--- src/rtl/ffe_weight_sequencer_if.sv ---
// ---------------------------------------------------------------------------
// ffe_weight_sequencer_if
//   Groups the command handshake, the weight-memory write port and the
//   status outputs of ffe_weight_sequencer into one bundle.
//
//   Handshake: a command transfers on a rising clk_adc edge where req_valid
//   and req_ready are both high. The requester keeps the req_* fields valid
//   while req_valid is high. The fields only have to be valid at that edge,
//   because the sequencer latches them when it accepts the command.
//
//   Signals
//     req_valid/req_ready       command handshake
//     req_clear/req_bcast       command kind (clear > bcast > single)
//     req_d_idx/req_w_idx       tap / lane index
//     req_value                 weight value (two's complement)
//     wme_ffe_inst/data/exec    weight-memory write port
//     busy/done/err/wr_count    status
//     state_dbg                 current sequencer FSM state (debug)
//
//   Modports
//     master : command source / status sink
//     slave  : the sequencer
// ---------------------------------------------------------------------------
interface ffe_weight_sequencer_if #(
  parameter int FFE_LENGTH    = 10,
  parameter int CHANNEL_WIDTH = 16,
  parameter int WEIGHT_PREC   = 10,
  parameter int CNT_W         = 16
);
  localparam int DW = $clog2(FFE_LENGTH);
  localparam int WW = $clog2(CHANNEL_WIDTH);

  logic                   req_valid;
  logic                   req_ready;
  logic                   req_clear;
  logic                   req_bcast;
  logic [DW-1:0]          req_d_idx;
  logic [WW-1:0]          req_w_idx;
  logic [WEIGHT_PREC-1:0] req_value;

  logic [DW+WW:0]         wme_ffe_inst;
  logic [WEIGHT_PREC-1:0] wme_ffe_data;
  logic                   wme_ffe_exec;

  logic                   busy;
  logic                   done;
  logic                   err;
  logic [CNT_W-1:0]       wr_count;
  logic [1:0]             state_dbg;

  modport master (
    output req_valid, req_clear, req_bcast, req_d_idx, req_w_idx, req_value,
    input  req_ready, wme_ffe_inst, wme_ffe_data, wme_ffe_exec,
    input  busy, done, err, wr_count, state_dbg
  );

  modport slave (
    input  req_valid, req_clear, req_bcast, req_d_idx, req_w_idx, req_value,
    output req_ready, wme_ffe_inst, wme_ffe_data, wme_ffe_exec,
    output busy, done, err, wr_count, state_dbg
  );
endinterface

--- src/rtl/ffe_weight_sequencer.sv ---
// ---------------------------------------------------------------------------
// ffe_weight_sequencer
//   Drives the FFE weight-memory write port. A command writes one weight
//   (single), one tap across every lane (bcast), or zero into every
//   (tap, lane) entry (clear). Each weight write takes three cycles:
//   SETUP (address/data valid), EXEC (one-cycle strobe) and HOLD
//   (address/data still stable).
//
//   Ports
//     clk_adc : ADC-domain clock, all logic on the rising edge
//     rstb    : asynchronous active-low reset
//     bus     : ffe_weight_sequencer_if.slave (handshake, write port, status)
// ---------------------------------------------------------------------------
module ffe_weight_sequencer #(
  parameter int FFE_LENGTH    = 10,
  parameter int CHANNEL_WIDTH = 16,
  parameter int WEIGHT_PREC   = 10,
  parameter int CNT_W         = 16
) (
  input  logic                          clk_adc,
  input  logic                          rstb,
  ffe_weight_sequencer_if.slave         bus
);
  localparam int DW = $clog2(FFE_LENGTH);
  localparam int WW = $clog2(CHANNEL_WIDTH);

  localparam logic [DW-1:0] D_LAST = DW'(FFE_LENGTH - 1);
  localparam logic [WW-1:0] W_LAST = WW'(CHANNEL_WIDTH - 1);

  typedef enum logic [1:0] {
    S_IDLE  = 2'd0,
    S_SETUP = 2'd1,
    S_EXEC  = 2'd2,
    S_HOLD  = 2'd3
  } state_t;

  typedef enum logic [1:0] {
    M_SINGLE = 2'd0,
    M_BCAST  = 2'd1,
    M_CLEAR  = 2'd2
  } mode_t;

  state_t                 state_q, state_d;
  mode_t                  mode_q,  mode_d;
  logic [DW-1:0]          d_q,     d_d;
  logic [WW-1:0]          w_q,     w_d;
  logic [WEIGHT_PREC-1:0] val_q,   val_d;
  logic                   err_q,   err_d;
  logic [CNT_W-1:0]       cnt_q,   cnt_d;

  logic d_ok, w_ok, w_last, d_last, cmd_last;

  // Widen the request indices before comparing them, so that the check
  // still works when the index field can encode more values than exist.
  assign d_ok   = int'(bus.req_d_idx) < FFE_LENGTH;
  assign w_ok   = int'(bus.req_w_idx) < CHANNEL_WIDTH;
  assign w_last = (w_q == W_LAST);
  assign d_last = (d_q == D_LAST);

  // The current weight is the final weight of the running command.
  always_comb begin
    cmd_last = 1'b1;
    case (mode_q)
      M_SINGLE: cmd_last = 1'b1;
      M_BCAST:  cmd_last = w_last;
      M_CLEAR:  cmd_last = w_last && d_last;
      default:  cmd_last = 1'b1;
    endcase
  end

  always_comb begin
    state_d = state_q;
    mode_d  = mode_q;
    d_d     = d_q;
    w_d     = w_q;
    val_d   = val_q;
    err_d   = 1'b0;
    cnt_d   = cnt_q;

    case (state_q)
      S_IDLE: begin
        if (bus.req_valid) begin
          if (bus.req_clear) begin
            mode_d  = M_CLEAR;
            d_d     = '0;
            w_d     = '0;
            val_d   = '0;
            state_d = S_SETUP;
          end else if (bus.req_bcast) begin
            if (d_ok) begin
              mode_d  = M_BCAST;
              d_d     = bus.req_d_idx;
              w_d     = '0;
              val_d   = bus.req_value;
              state_d = S_SETUP;
            end else begin
              err_d = 1'b1;
            end
          end else if (d_ok && w_ok) begin
            mode_d  = M_SINGLE;
            d_d     = bus.req_d_idx;
            w_d     = bus.req_w_idx;
            val_d   = bus.req_value;
            state_d = S_SETUP;
          end else begin
            // Rejected commands are consumed without touching the memory.
            err_d = 1'b1;
          end
        end
      end
      S_SETUP: state_d = S_EXEC;
      S_EXEC:  state_d = S_HOLD;
      S_HOLD: begin
        if (cmd_last) begin
          state_d = S_IDLE;
        end else begin
          state_d = S_SETUP;
          // Lane is the inner loop. Both counters stop at their last valid
          // index, so a non-power-of-2 size never reaches a missing entry.
          if (!w_last) begin
            w_d = w_q + WW'(1);
          end else if (mode_q == M_CLEAR && !d_last) begin
            w_d = '0;
            d_d = d_q + DW'(1);
          end
        end
      end
      default: state_d = S_IDLE;
    endcase

    if (state_q == S_EXEC && cnt_q != '1) begin
      cnt_d = cnt_q + CNT_W'(1);
    end
  end

  always_ff @(posedge clk_adc or negedge rstb) begin
    if (!rstb) begin
      state_q <= S_IDLE;
      mode_q  <= M_SINGLE;
      d_q     <= '0;
      w_q     <= '0;
      val_q   <= '0;
      err_q   <= 1'b0;
      cnt_q   <= '0;
    end else begin
      state_q <= state_d;
      mode_q  <= mode_d;
      d_q     <= d_d;
      w_q     <= w_d;
      val_q   <= val_d;
      err_q   <= err_d;
      cnt_q   <= cnt_d;
    end
  end

  // The outputs are decoded straight from registered state. The
  // asynchronous reset therefore removes the strobe at once.
  assign bus.req_ready    = (state_q == S_IDLE);
  assign bus.busy         = (state_q != S_IDLE);
  assign bus.wme_ffe_exec = (state_q == S_EXEC);
  assign bus.done         = (state_q == S_HOLD) && cmd_last;
  assign bus.err          = err_q;
  assign bus.wme_ffe_inst = {1'b0, w_q, d_q};  // rd_wrb = 0: write only
  assign bus.wme_ffe_data = val_q;
  assign bus.wr_count     = cnt_q;
  assign bus.state_dbg    = state_q;
endmodule

--- src/flat_wrapper.sv ---
// flat-port wrapper written by rule: the top's interface ports become plain ports
module ffe_weight_sequencer_flat 
#(
  parameter int FFE_LENGTH    = 10,
  parameter int CHANNEL_WIDTH = 16,
  parameter int WEIGHT_PREC   = 10,
  parameter int CNT_W         = 16
)
  (clk_adc, rstb, bus_req_valid, bus_req_clear, bus_req_bcast, bus_req_d_idx, bus_req_w_idx, bus_req_value, bus_req_ready, bus_wme_ffe_inst, bus_wme_ffe_data, bus_wme_ffe_exec, bus_busy, bus_done, bus_err, bus_wr_count, bus_state_dbg);
  ffe_weight_sequencer_if #(.FFE_LENGTH(FFE_LENGTH), .CHANNEL_WIDTH(CHANNEL_WIDTH), .WEIGHT_PREC(WEIGHT_PREC), .CNT_W(CNT_W)) bus_i ();
  input  logic clk_adc;
  input  logic rstb;
  input wire logic [$bits(bus_i.req_valid)-1:0] bus_req_valid;
  input wire logic [$bits(bus_i.req_clear)-1:0] bus_req_clear;
  input wire logic [$bits(bus_i.req_bcast)-1:0] bus_req_bcast;
  input wire logic [$bits(bus_i.req_d_idx)-1:0] bus_req_d_idx;
  input wire logic [$bits(bus_i.req_w_idx)-1:0] bus_req_w_idx;
  input wire logic [$bits(bus_i.req_value)-1:0] bus_req_value;
  output wire logic [$bits(bus_i.req_ready)-1:0] bus_req_ready;
  output wire logic [$bits(bus_i.wme_ffe_inst)-1:0] bus_wme_ffe_inst;
  output wire logic [$bits(bus_i.wme_ffe_data)-1:0] bus_wme_ffe_data;
  output wire logic [$bits(bus_i.wme_ffe_exec)-1:0] bus_wme_ffe_exec;
  output wire logic [$bits(bus_i.busy)-1:0] bus_busy;
  output wire logic [$bits(bus_i.done)-1:0] bus_done;
  output wire logic [$bits(bus_i.err)-1:0] bus_err;
  output wire logic [$bits(bus_i.wr_count)-1:0] bus_wr_count;
  output wire logic [$bits(bus_i.state_dbg)-1:0] bus_state_dbg;
  assign bus_i.req_valid = bus_req_valid;
  assign bus_i.req_clear = bus_req_clear;
  assign bus_i.req_bcast = bus_req_bcast;
  assign bus_i.req_d_idx = bus_req_d_idx;
  assign bus_i.req_w_idx = bus_req_w_idx;
  assign bus_i.req_value = bus_req_value;
  assign bus_req_ready = bus_i.req_ready;
  assign bus_wme_ffe_inst = bus_i.wme_ffe_inst;
  assign bus_wme_ffe_data = bus_i.wme_ffe_data;
  assign bus_wme_ffe_exec = bus_i.wme_ffe_exec;
  assign bus_busy = bus_i.busy;
  assign bus_done = bus_i.done;
  assign bus_err = bus_i.err;
  assign bus_wr_count = bus_i.wr_count;
  assign bus_state_dbg = bus_i.state_dbg;
  ffe_weight_sequencer #(.FFE_LENGTH(FFE_LENGTH), .CHANNEL_WIDTH(CHANNEL_WIDTH), .WEIGHT_PREC(WEIGHT_PREC), .CNT_W(CNT_W)) u_core (.clk_adc(clk_adc), .rstb(rstb), .bus(bus_i));
endmodule
--- config.mk ---
export PLATFORM = asap7
export DESIGN_NAME = ffe_weight_sequencer_flat
export DESIGN_NICKNAME = d
export VERILOG_FILES = /design/src/rtl/ffe_weight_sequencer_if.sv /design/src/rtl/ffe_weight_sequencer.sv /design/src/flat_wrapper.sv
export SDC_FILE = /design/constraint.sdc
export NUM_CORES = 1
export LEC_CHECK = 0
export BUFFER_PORTS_ARGS = -buffer_cell BUFx2_ASAP7_75t_R
export CAP_MARGIN = 20
export CORE_ASPECT_RATIO = 0.5
export CORE_UTILIZATION = 55
export CORNER = BC
export DETAILED_ROUTE_END_ITERATION = 12
export PLACE_DENSITY = 0.83
export SETUP_SLACK_MARGIN = 10.0
export SYNTH_ARGS = -nofsm -noshare
export SYNTH_HDL_FRONTEND = slang
export SYNTH_SLANG_ARGS = --single-unit
--- constraint.sdc ---
# times in ps, capacitances in fF
create_clock -name clk_adc -period 350 [get_ports clk_adc]
set_clock_uncertainty 10 [all_clocks]
set_input_delay 17.5 -clock clk_adc [delete_from_list [all_inputs] [get_ports clk_adc]]
set_output_delay 17.5 -clock clk_adc [all_outputs]
set_load 0.5 [all_outputs]
# ---- Word-level counts from Yosys, hierarchy flattened
# Index checks and enable logic that the tools add are counted.
dict set report word_totals {
  input_bits 23
  elab_cells 70
  out_inout_bits 42
  register_bits 39
}
dict set report op_classes {
  eq_ne 15
  n_reduce_logical 13
  addsub 3
  n_lt_le_gt_ge 1
  mux 31
}
# op n
set op_table {}
lappend op_table {{4-bit two-way mux} 14}
lappend op_table {{10-bit two-way mux} 2}
lappend op_table {{16-bit by 1-bit adder with 16-bit output (second input constant)} 1}
lappend op_table {{16-bit inequality test (second input constant)} 1}
lappend op_table {{4-bit one-hot mux with 2 select lines} 2}
lappend op_table {{2-bit two-way mux} 6}
lappend op_table {{4-bit by 1-bit adder with 4-bit output (second input constant)} 2}
lappend op_table {{4-bit equality test (second input constant)} 2}
lappend op_table {{2-bit one-hot mux with 4 select lines} 1}
lappend op_table {{2-bit equality test (second input constant)} 3}
lappend op_table {{6-bit AND reduction} 1}
lappend op_table {{2-bit nonzero test} 3}
lappend op_table {{1-bit two-way mux} 5}
lappend op_table {{5-bit AND reduction} 1}
lappend op_table {{2-bit by 1-bit equality test with 1-bit output (second input constant)} 2}
lappend op_table {{1-bit logical AND} 4}
lappend op_table {{4-bit < comparator (second input constant)} 1}
lappend op_table {{2-bit by 1-bit inequality test with 1-bit output (second input constant)} 2}
lappend op_table {{2-bit inequality test (second input constant)} 2}
lappend op_table {{4-bit by 3-bit inequality test with 1-bit output (second input constant)} 1}
lappend op_table {{3-bit by 2-bit inequality test with 1-bit output (second input constant)} 1}
lappend op_table {{3-bit inequality test (second input constant)} 1}
lappend op_table {{3-bit AND reduction} 1}
lappend op_table {{2-bit logical NOT} 1}
lappend op_table {{other kinds (3)} 3}

# ---- Depth between registers and ports, before layout
# Gate-level depths: netlist (run 1).
dict set report logic_depth {
  word_depth 7
  ltp_mapped 7
  depth_no_buf 6
}

# ---- Worst setup path before layout (run 1)
# Ideal clock, no wire load.
dict set report synth_path {
  path_type {reg-to-reg}
  start {register u_core.cnt_q[1] (netlist: u_core.bus.wr_count[1])}
  end {register u_core.cnt_q[3] (netlist: u_core.bus.wr_count[3])}
  t_arrival_ps 192.0
  setup_time_ps 14.7
  period_less_slack_ps 216.6
  n_path_buf 0
  required_ps 325.3
  path_slack_ps 133.4
  path_stages_with_launch 6
  path_cell_list {DFFASRHQNx1 > OR5x1 > OR3x2 > OAI21x1 > OR4x1 > XNOR2x2}
}
dict set report synth_between {
  elab_chain_cells 2
  word_cells_on_any_way 3
  classes_between {add/sub: 1; eq/ne: 1; reduce/logical: 1}
}
# element line_no
set synth_lines {}
lappend synth_lines {{start, declared} ffe_weight_sequencer.sv:49} ;# logic [CNT_W-1:0] cnt_q, cnt_d;
lappend synth_lines {{start signal, assigned} ffe_weight_sequencer.sv:152} ;# cnt_q <= cnt_d;
lappend synth_lines {{parallel branches: the longest is 2 deep, another holds 16-bit by 1-bit adder with 16-bit output} -}
# Several ways; the timed one is not identified.
# A chain may end at the register's enable or synchronous reset.

# ---- Final worst setup path (run 1)
dict set report layout_path {
  start {register u_core.state_q[1] (netlist: u_core.bus.state_dbg[1])}
  end {output bus_done}
}
dict set report layout_between {
  elab_chain_cells 2
}
# element line_no
set layout_lines {}
lappend layout_lines {{start, declared} ffe_weight_sequencer.sv:43} ;# state_t state_q, state_d;
lappend layout_lines {{start signal, assigned} ffe_weight_sequencer.sv:146} ;# state_q <= state_d;
lappend layout_lines {{2-bit equality test} ffe_weight_sequencer.sv:161} ;# assign bus.done = (state_q == S_HOLD) && cmd_last;
lappend layout_lines {{1-bit logical AND} ffe_weight_sequencer.sv:161}
lappend layout_lines {{end, declared} flat_wrapper.sv:24} ;# output wire logic [$bits(bus_i.done)-1:0] bus_done;
# No other way between the ends.

==> reports/metrics.cfg, run 1 <==
[timing]
final-hold-violation-count=0
final_min_period_over_clock_period_pct=73.54
fmaxAchievable_mhz=3885
slew_violations=0
setup_viol=0
hold_ws_ps=2.017
grt_setup_unrepaired=no
relative_slew_margins_pct=65.16
worst_slew_pin_slew_ps=111.5
fin_setup_tns_ps=0
final.min_clock_period_ps=257.4
post-route-worst-setup-slack_ps=92.61

[drt]
routed_wire_length_per_instance_um=1.693
route.detailed.vias_per_inst=6.466
detail_route.iter0.violations=33
total_routed_wire_length_on_the_m2_layer_um=213
routed_wirelength_um=679
drtAntennaViolNets=0
drc=0
topRoutingLayerUsed=M5
routed-wl-m3_um=357
vias=2593
first_pass_iters=3
m4_length_um=65

[yosys]
ys_top_cells_by_area=DFFASRHQNx1 48%, INVx1 6.5%, XNOR2x2 4.1%
mappedNetlistArea_um2=31.01
ys.flop_type=DFFASRHQNx1
synthesis.instances=221
syn-mean-instance-area_um2=0.1403
synth_top_area_share_pct=47.67
synth_sequential_area_ratio_pct=47.67
ys_types=36
post-synth-top-area-cell=DFFASRHQNx1
asyncSetResetFlopFracSynth_pct=100.0
yosys_register_bits=39
synth.yosys.warnings=1

[final_layout]
postLayoutCoreUtil_pct=76.42
layout_common_cells=107 x BUFx2, 46 x INVx1, 39 x DFFASRHQNx1, 39 x TIEHIx1
final_common_cell=BUFx2
num-nets-final=385
fillCellCount=288
finish.cell_count_without_fillers=401
antenna_cells=0
final_layout_size_suffix_gt1_share_pct=40.22
area_delta_synth_final_pct=33.80

[clock_tree]
number_of_buffers_added_by_the_clock_tree_synthesis_step=5
worst_setup_hold_path_clk_slew_ps=28
clock_sinks=39
htree_levels=2
post_cts_resize_count=0
ctsLongestPathBuffers=2
clock_tree.root_cell=BUFx2
clk_latency_ps=41
cts_hold_fix_bufs=39
cts_tree=done
postCtsSetupRepairBufs=0

[pwr]
net-switching-power_uw=76.98
power_leakage_uw=0.02248
share_comb_of_total_power_pct=12.0
internal-power_uw=155.2
pwr_density_cell_nw_per_um2=5595
seq_power_share_pct=42.9
worst_vdd_rail_ir_drop_uv=2580
switching_share_pct=33.16
clk_network_pwr_share_pct=45.1

[floorplan]
die_w_um=12.62
chipHeight_um=7.310
pin_count=65
start_util_pct=57.12
fp.coreArea_um2=54.30
die-area_um2=92.24
fp-row-count=19

[worst_setup_path]
crit_required_ps=323
worst-path-max-fanout=9
critPathLaunch=u_core.bus.state_dbg[1]
timing.setup.critical_path_class=register to primary output
rr_startpoint=u_core.bus.state_dbg[1]
data_arrival_time_of_the_critical_path_ps=230
critPathLaunchType=register
crit_path_end_kind=primary output

[global_routing]
grt_use_total_pct=9.431
first_global_vias=2521
maximum_number_of_pins_on_one_net_before_global_route_repair=33
congestion_overflow_gr=0
grt_first_pass_wirelength_mm=1.117

[min_path]
hold_path_class=input pin to register
launch_point_of_the_worst_hold_path=bus_req_w_idx[2]

[placement]
numPlacedInstances=354
dp_hpwl_um=486.3
buffer_ports.inserted=63
post_placement_setup_slack_ps=121.3
place_congestion=0.4997

[flow_run]
max_capacitance_violation_count=0

[status]
outcome=finished, final reports clean

-- synth_stat cells, types with 2 or more instances --
cell type / number
AOI211x1: 2
INVx1: 46
NAND2x1: 7
XNOR2x1: 2
OAI22x1: 2
XNOR2x2: 8
AO32x1: 3
OR4x1: 12
OR3x1: 12
AND4x1: 2
DFFASRHQNx1: 39
AND3x1: 14
NOR2x1: 8
OAI21x1: 7
BUFx2: 4
INVx2: 2
OA21x2: 4
AO22x2: 2
AND2x2: 8
AO21x1: 14
OA211x2: 5
OR2x2: 3
AOI21x1: 2
-- registers in the layout (all words and copies together), names as in the netlist --
| name | count |
|---|---|
| u_core.bus.err | 1 |
| u_core.bus.state_dbg | 2 |
| u_core.bus.wme_ffe_data | 10 |
| u_core.bus.wr_count | 16 |
| u_core.d_q | 4 |
| u_core.mode_q | 2 |
| u_core.w_q | 4 |
-- critical path, stage by stage, from the launching register on --
cell and delay [ps]:
DFFASRHQNx1 71, NOR2x1 36, OA211x2 48, OR2x2 20
BUFx2 12
-- metrics by stage --
step / total power [µW] / area, µm²
floorplan: 111.7 / 32.67
global placement: 121.1 / 37.88
detailed placement: 121.2 / 37.88
CTS: 231.3 / 41.49
global route: 237.6 / 41.49
finish: 232.2 / 41.49
-- final cells by class --
class / count / area (µm²) / area share [%]
inverter: 48 / 2.129 / 5.130
tap: 38 / 1.108 / 2.670
tie: 40 / 1.750 / 4.216
clock inverter: 2 / 0.1750 / 0.4216
multi-input combinational: 126 / 13.52 / 32.57
clock buffer: 6 / 0.5978 / 1.441
timing repair buffer: 102 / 7.436 / 17.92
sequential: 39 / 14.78 / 35.63
-- worst paths after layout --
kind                       slack [ps]                       to  cells past startpoint
max                                93                 bus_done                      4
min                                 2            u_core.w_q[2]                      4
max reg2reg                       108            u_core.d_q[0]                      6
min reg2reg                        30  u_core.bus.wr_count[15]                      1
max in group asynchronous         272            u_core.d_q[0]                      4
min in group asynchronous           2            u_core.w_q[1]                      3
-- cell families (layout without fill, tap and decap cells) --
kind of cell              after synthesis  after routing  synth area share, %
AOI/OAI and AO/OA                      45             45                16.78
other                                   2             40               0.2821
and+or+nand+nor                        70             70                21.02
xor gates and xnor gates               11             11                5.783
DFF                                    39             39                47.67
buffers and inverters                  54            158                8.463
-- layer usage --
| layer | up-vias | track usage (%) |
|---|---|---|
| M7 | - | 0 |
| M6 | 0 | 0 |
| M5 | 0 | 3.981 |
| M4 | 61 | 2.605 |
| M3 | 201 | 20.75 |
| M2 | 1359 | 18.83 |
| M1 | 972 | - |
-- power by group through the flow --
stage          Clock, µW  Combinational, µW  Sequential (µW)
5_1_grt              109               29.2             99.7
2_1_floorplan          0               8.57              103
3_3_place_gp           0               18.0              103
4_1_cts              105               27.0             99.7
3_5_place_dp           0               18.1              103
6_report             105               27.8             99.7
Power figures use the tool's default switching activity.
==> run 2: changes to the inputs <==
CORE_UTILIZATION = 48   (was 55)
PLACE_DENSITY = 0.77   (was 0.83)
clock period = 230 ps   (was 350 ps; I/O delays follow)
==> reports/metrics.cfg, run 2 (synthesized netlist as in run 1, its figures left out) <==
[pwr]
power_leakage_uw=0.02648
finalPower_uw=380.6
worst_vdd_rail_ir_drop_uv=4389
pwr_density_cell_nw_per_um2=8606

[drt]
vias=2700
route.detailed.vias_per_inst=6.265
drtAntennaViolNets=0
detail_route.iter0.violations=35
routed_wirelength_um=714
routed_wire_length_per_instance_um=1.657
drc=0
first_pass_iters=2

[min_path]
hold_path_class=input pin to asynchronous set/reset pin

[floorplan]
die-area_um2=102.7
die_w_um=13.37
start_util_pct=50.64
chipHeight_um=7.684
fp.coreArea_um2=61.24
fp-row-count=20
pin_count=65

[final_layout]
max_ffs_per_register=16
final_common_cell=BUFx2
finished_layout_cell_area_um2=44.22
num-nets-final=414
area_delta_synth_final_pct=42.59
multi_input_comb_area_um2=13.53
fillCellCount=342
antenna_cells=0
area.sequential_um2=14.78
layout_common_cells=105 x BUFx2, 45 x INVx1, 39 x DFFASRHQNx1, 39 x TIEHIx1, 26 x BUFx3
final_layout_size_suffix_gt1_share_pct=45.01

[timing]
final.min_clock_period_ps=216.0
relative_slew_margins_pct=55.00
setup_viol=0
post-route-worst-setup-slack_ps=14.03
worst_slew_pin_slew_ps=144.0
final_min_period_over_clock_period_pct=93.90
fin_setup_tns_ps=0
slew_violations=0
final-hold-violation-count=3
hold_ws_ps=-4.298
fmaxAchievable_mhz=4630
grt_setup_unrepaired=yes

[clock_tree]
number_of_buffers_added_by_the_clock_tree_synthesis_step=5
htree_levels=2
clock_tree.root_cell=BUFx4
clock_sinks=39
worst_setup_hold_path_clk_slew_ps=17
cts_tree=done
ctsLongestPathBuffers=2
clk_latency_ps=41

[worst_setup_path]
cp.buffers_inverters=0
ff2ff_setup_slack_ps=14
crit_path_end_kind=register
worst-r2r-cell-count=5
data_arrival_time_of_the_critical_path_ps=235
rr_startpoint=u_core.bus.wr_count[4]
cell_family_with_the_largest_share_of_critical_path_delay=simple AND/OR/NAND/NOR gates
critPathLaunchType=register
critical-path-max-stage-delay_ps=45
worstReg2RegEnd=u_core.bus.wr_count[3]
timing.setup.critical_path_class=register to register
critPathLaunch=u_core.bus.wr_count[4]
crit_required_ps=249
cpMaxStageDelayCell=DFFASRHQNx1
worst-path-max-fanout=8
worst-path-stages=5
series_of_cell_instances_along_the_critical_path=OR5x1 -> OR3x2 -> OAI21x1 -> OR4x1 -> XNOR2x2

[global_routing]
grt_use_total_pct=8.834
grt_first_pass_wirelength_mm=1.156
congestion_overflow_gr=0
first_global_vias=2585
maximum_number_of_pins_on_one_net_before_global_route_repair=40

[status]
failed_checks=hold timing
outcome=complete, but fails checks

[placement]
buffer_ports.inserted=63
place_congestion=0.4997
post_placement_setup_slack_ps=13.19
dp_hpwl_um=496.1
post_placement_cell_area_um2=39.25

[flow_run]
max_capacitance_violation_count=0

## run 2: cell count changes in the layout (fill, tap and decap cells not counted), sizes merged
cell  delta
INV      -2
BUF     +30
## run 2: through the flow
stage / hold WS (ps) / cells / utilization, %
CTS: 0.1950 / 423 / 71.02
global route: 0.3527 / 431 / 72.21
detailed placement: 17.01 / 371 / 64.10
floorplan: -15.40 / 259 / -
finish: -4.298 / 431 / 72.21
global placement: 16.46 / 371 / 64.10
## run 2: worst max path at each step
stage                             endpoint  slack (ps)
floorplan           u_core.bus.wr_count[3]          13
global placement    u_core.bus.wr_count[3]          18
detailed placement  u_core.bus.wr_count[3]          13
CTS                               bus_done          11
global route                      bus_done          10
finish              u_core.bus.wr_count[3]          14
## run 2: report_power, final
group,switching (µW),internal [µW]
Combinational,22.9,20.8
Clock,83.6,101
Sequential,0,152
Total,106,274
## run 2: final cells by class
type                       count  area share (%)
sequential                    39           33.43
multi-input combinational    126           30.60
timing repair buffer         131           22.45
inverter                      48           4.847
tie                           40           3.956
tap                           40           2.638
clock buffer                   7           2.077
## run 2: routing by layer
metal / global-route usage (%) / vias up / routed length [µm]
M7: 0 / - / 0
M6: 0 / 0 / 0
M5: 3.501 / 0 / 41
M4: 2.838 / 51 / 65
M3: 18.87 / 212 / 366
M2: 18.09 / 1407 / 241
M1: - / 1030 / -
## run 2: tightest hold or removal path, stage by stage
cell and delay (ps):
BUFx2 10, BUFx2 12, BUFx2 44
## run 2: repair_timing
item / CTS / global route
endpoints found under the hold margin: 60 / 0
pin swaps: 0 / 2
setup buffers: 3 / 8
gates resized for setup: 0 / 2
setup endpoints to repair: 1 / 7
hold buffers: 42 / 0
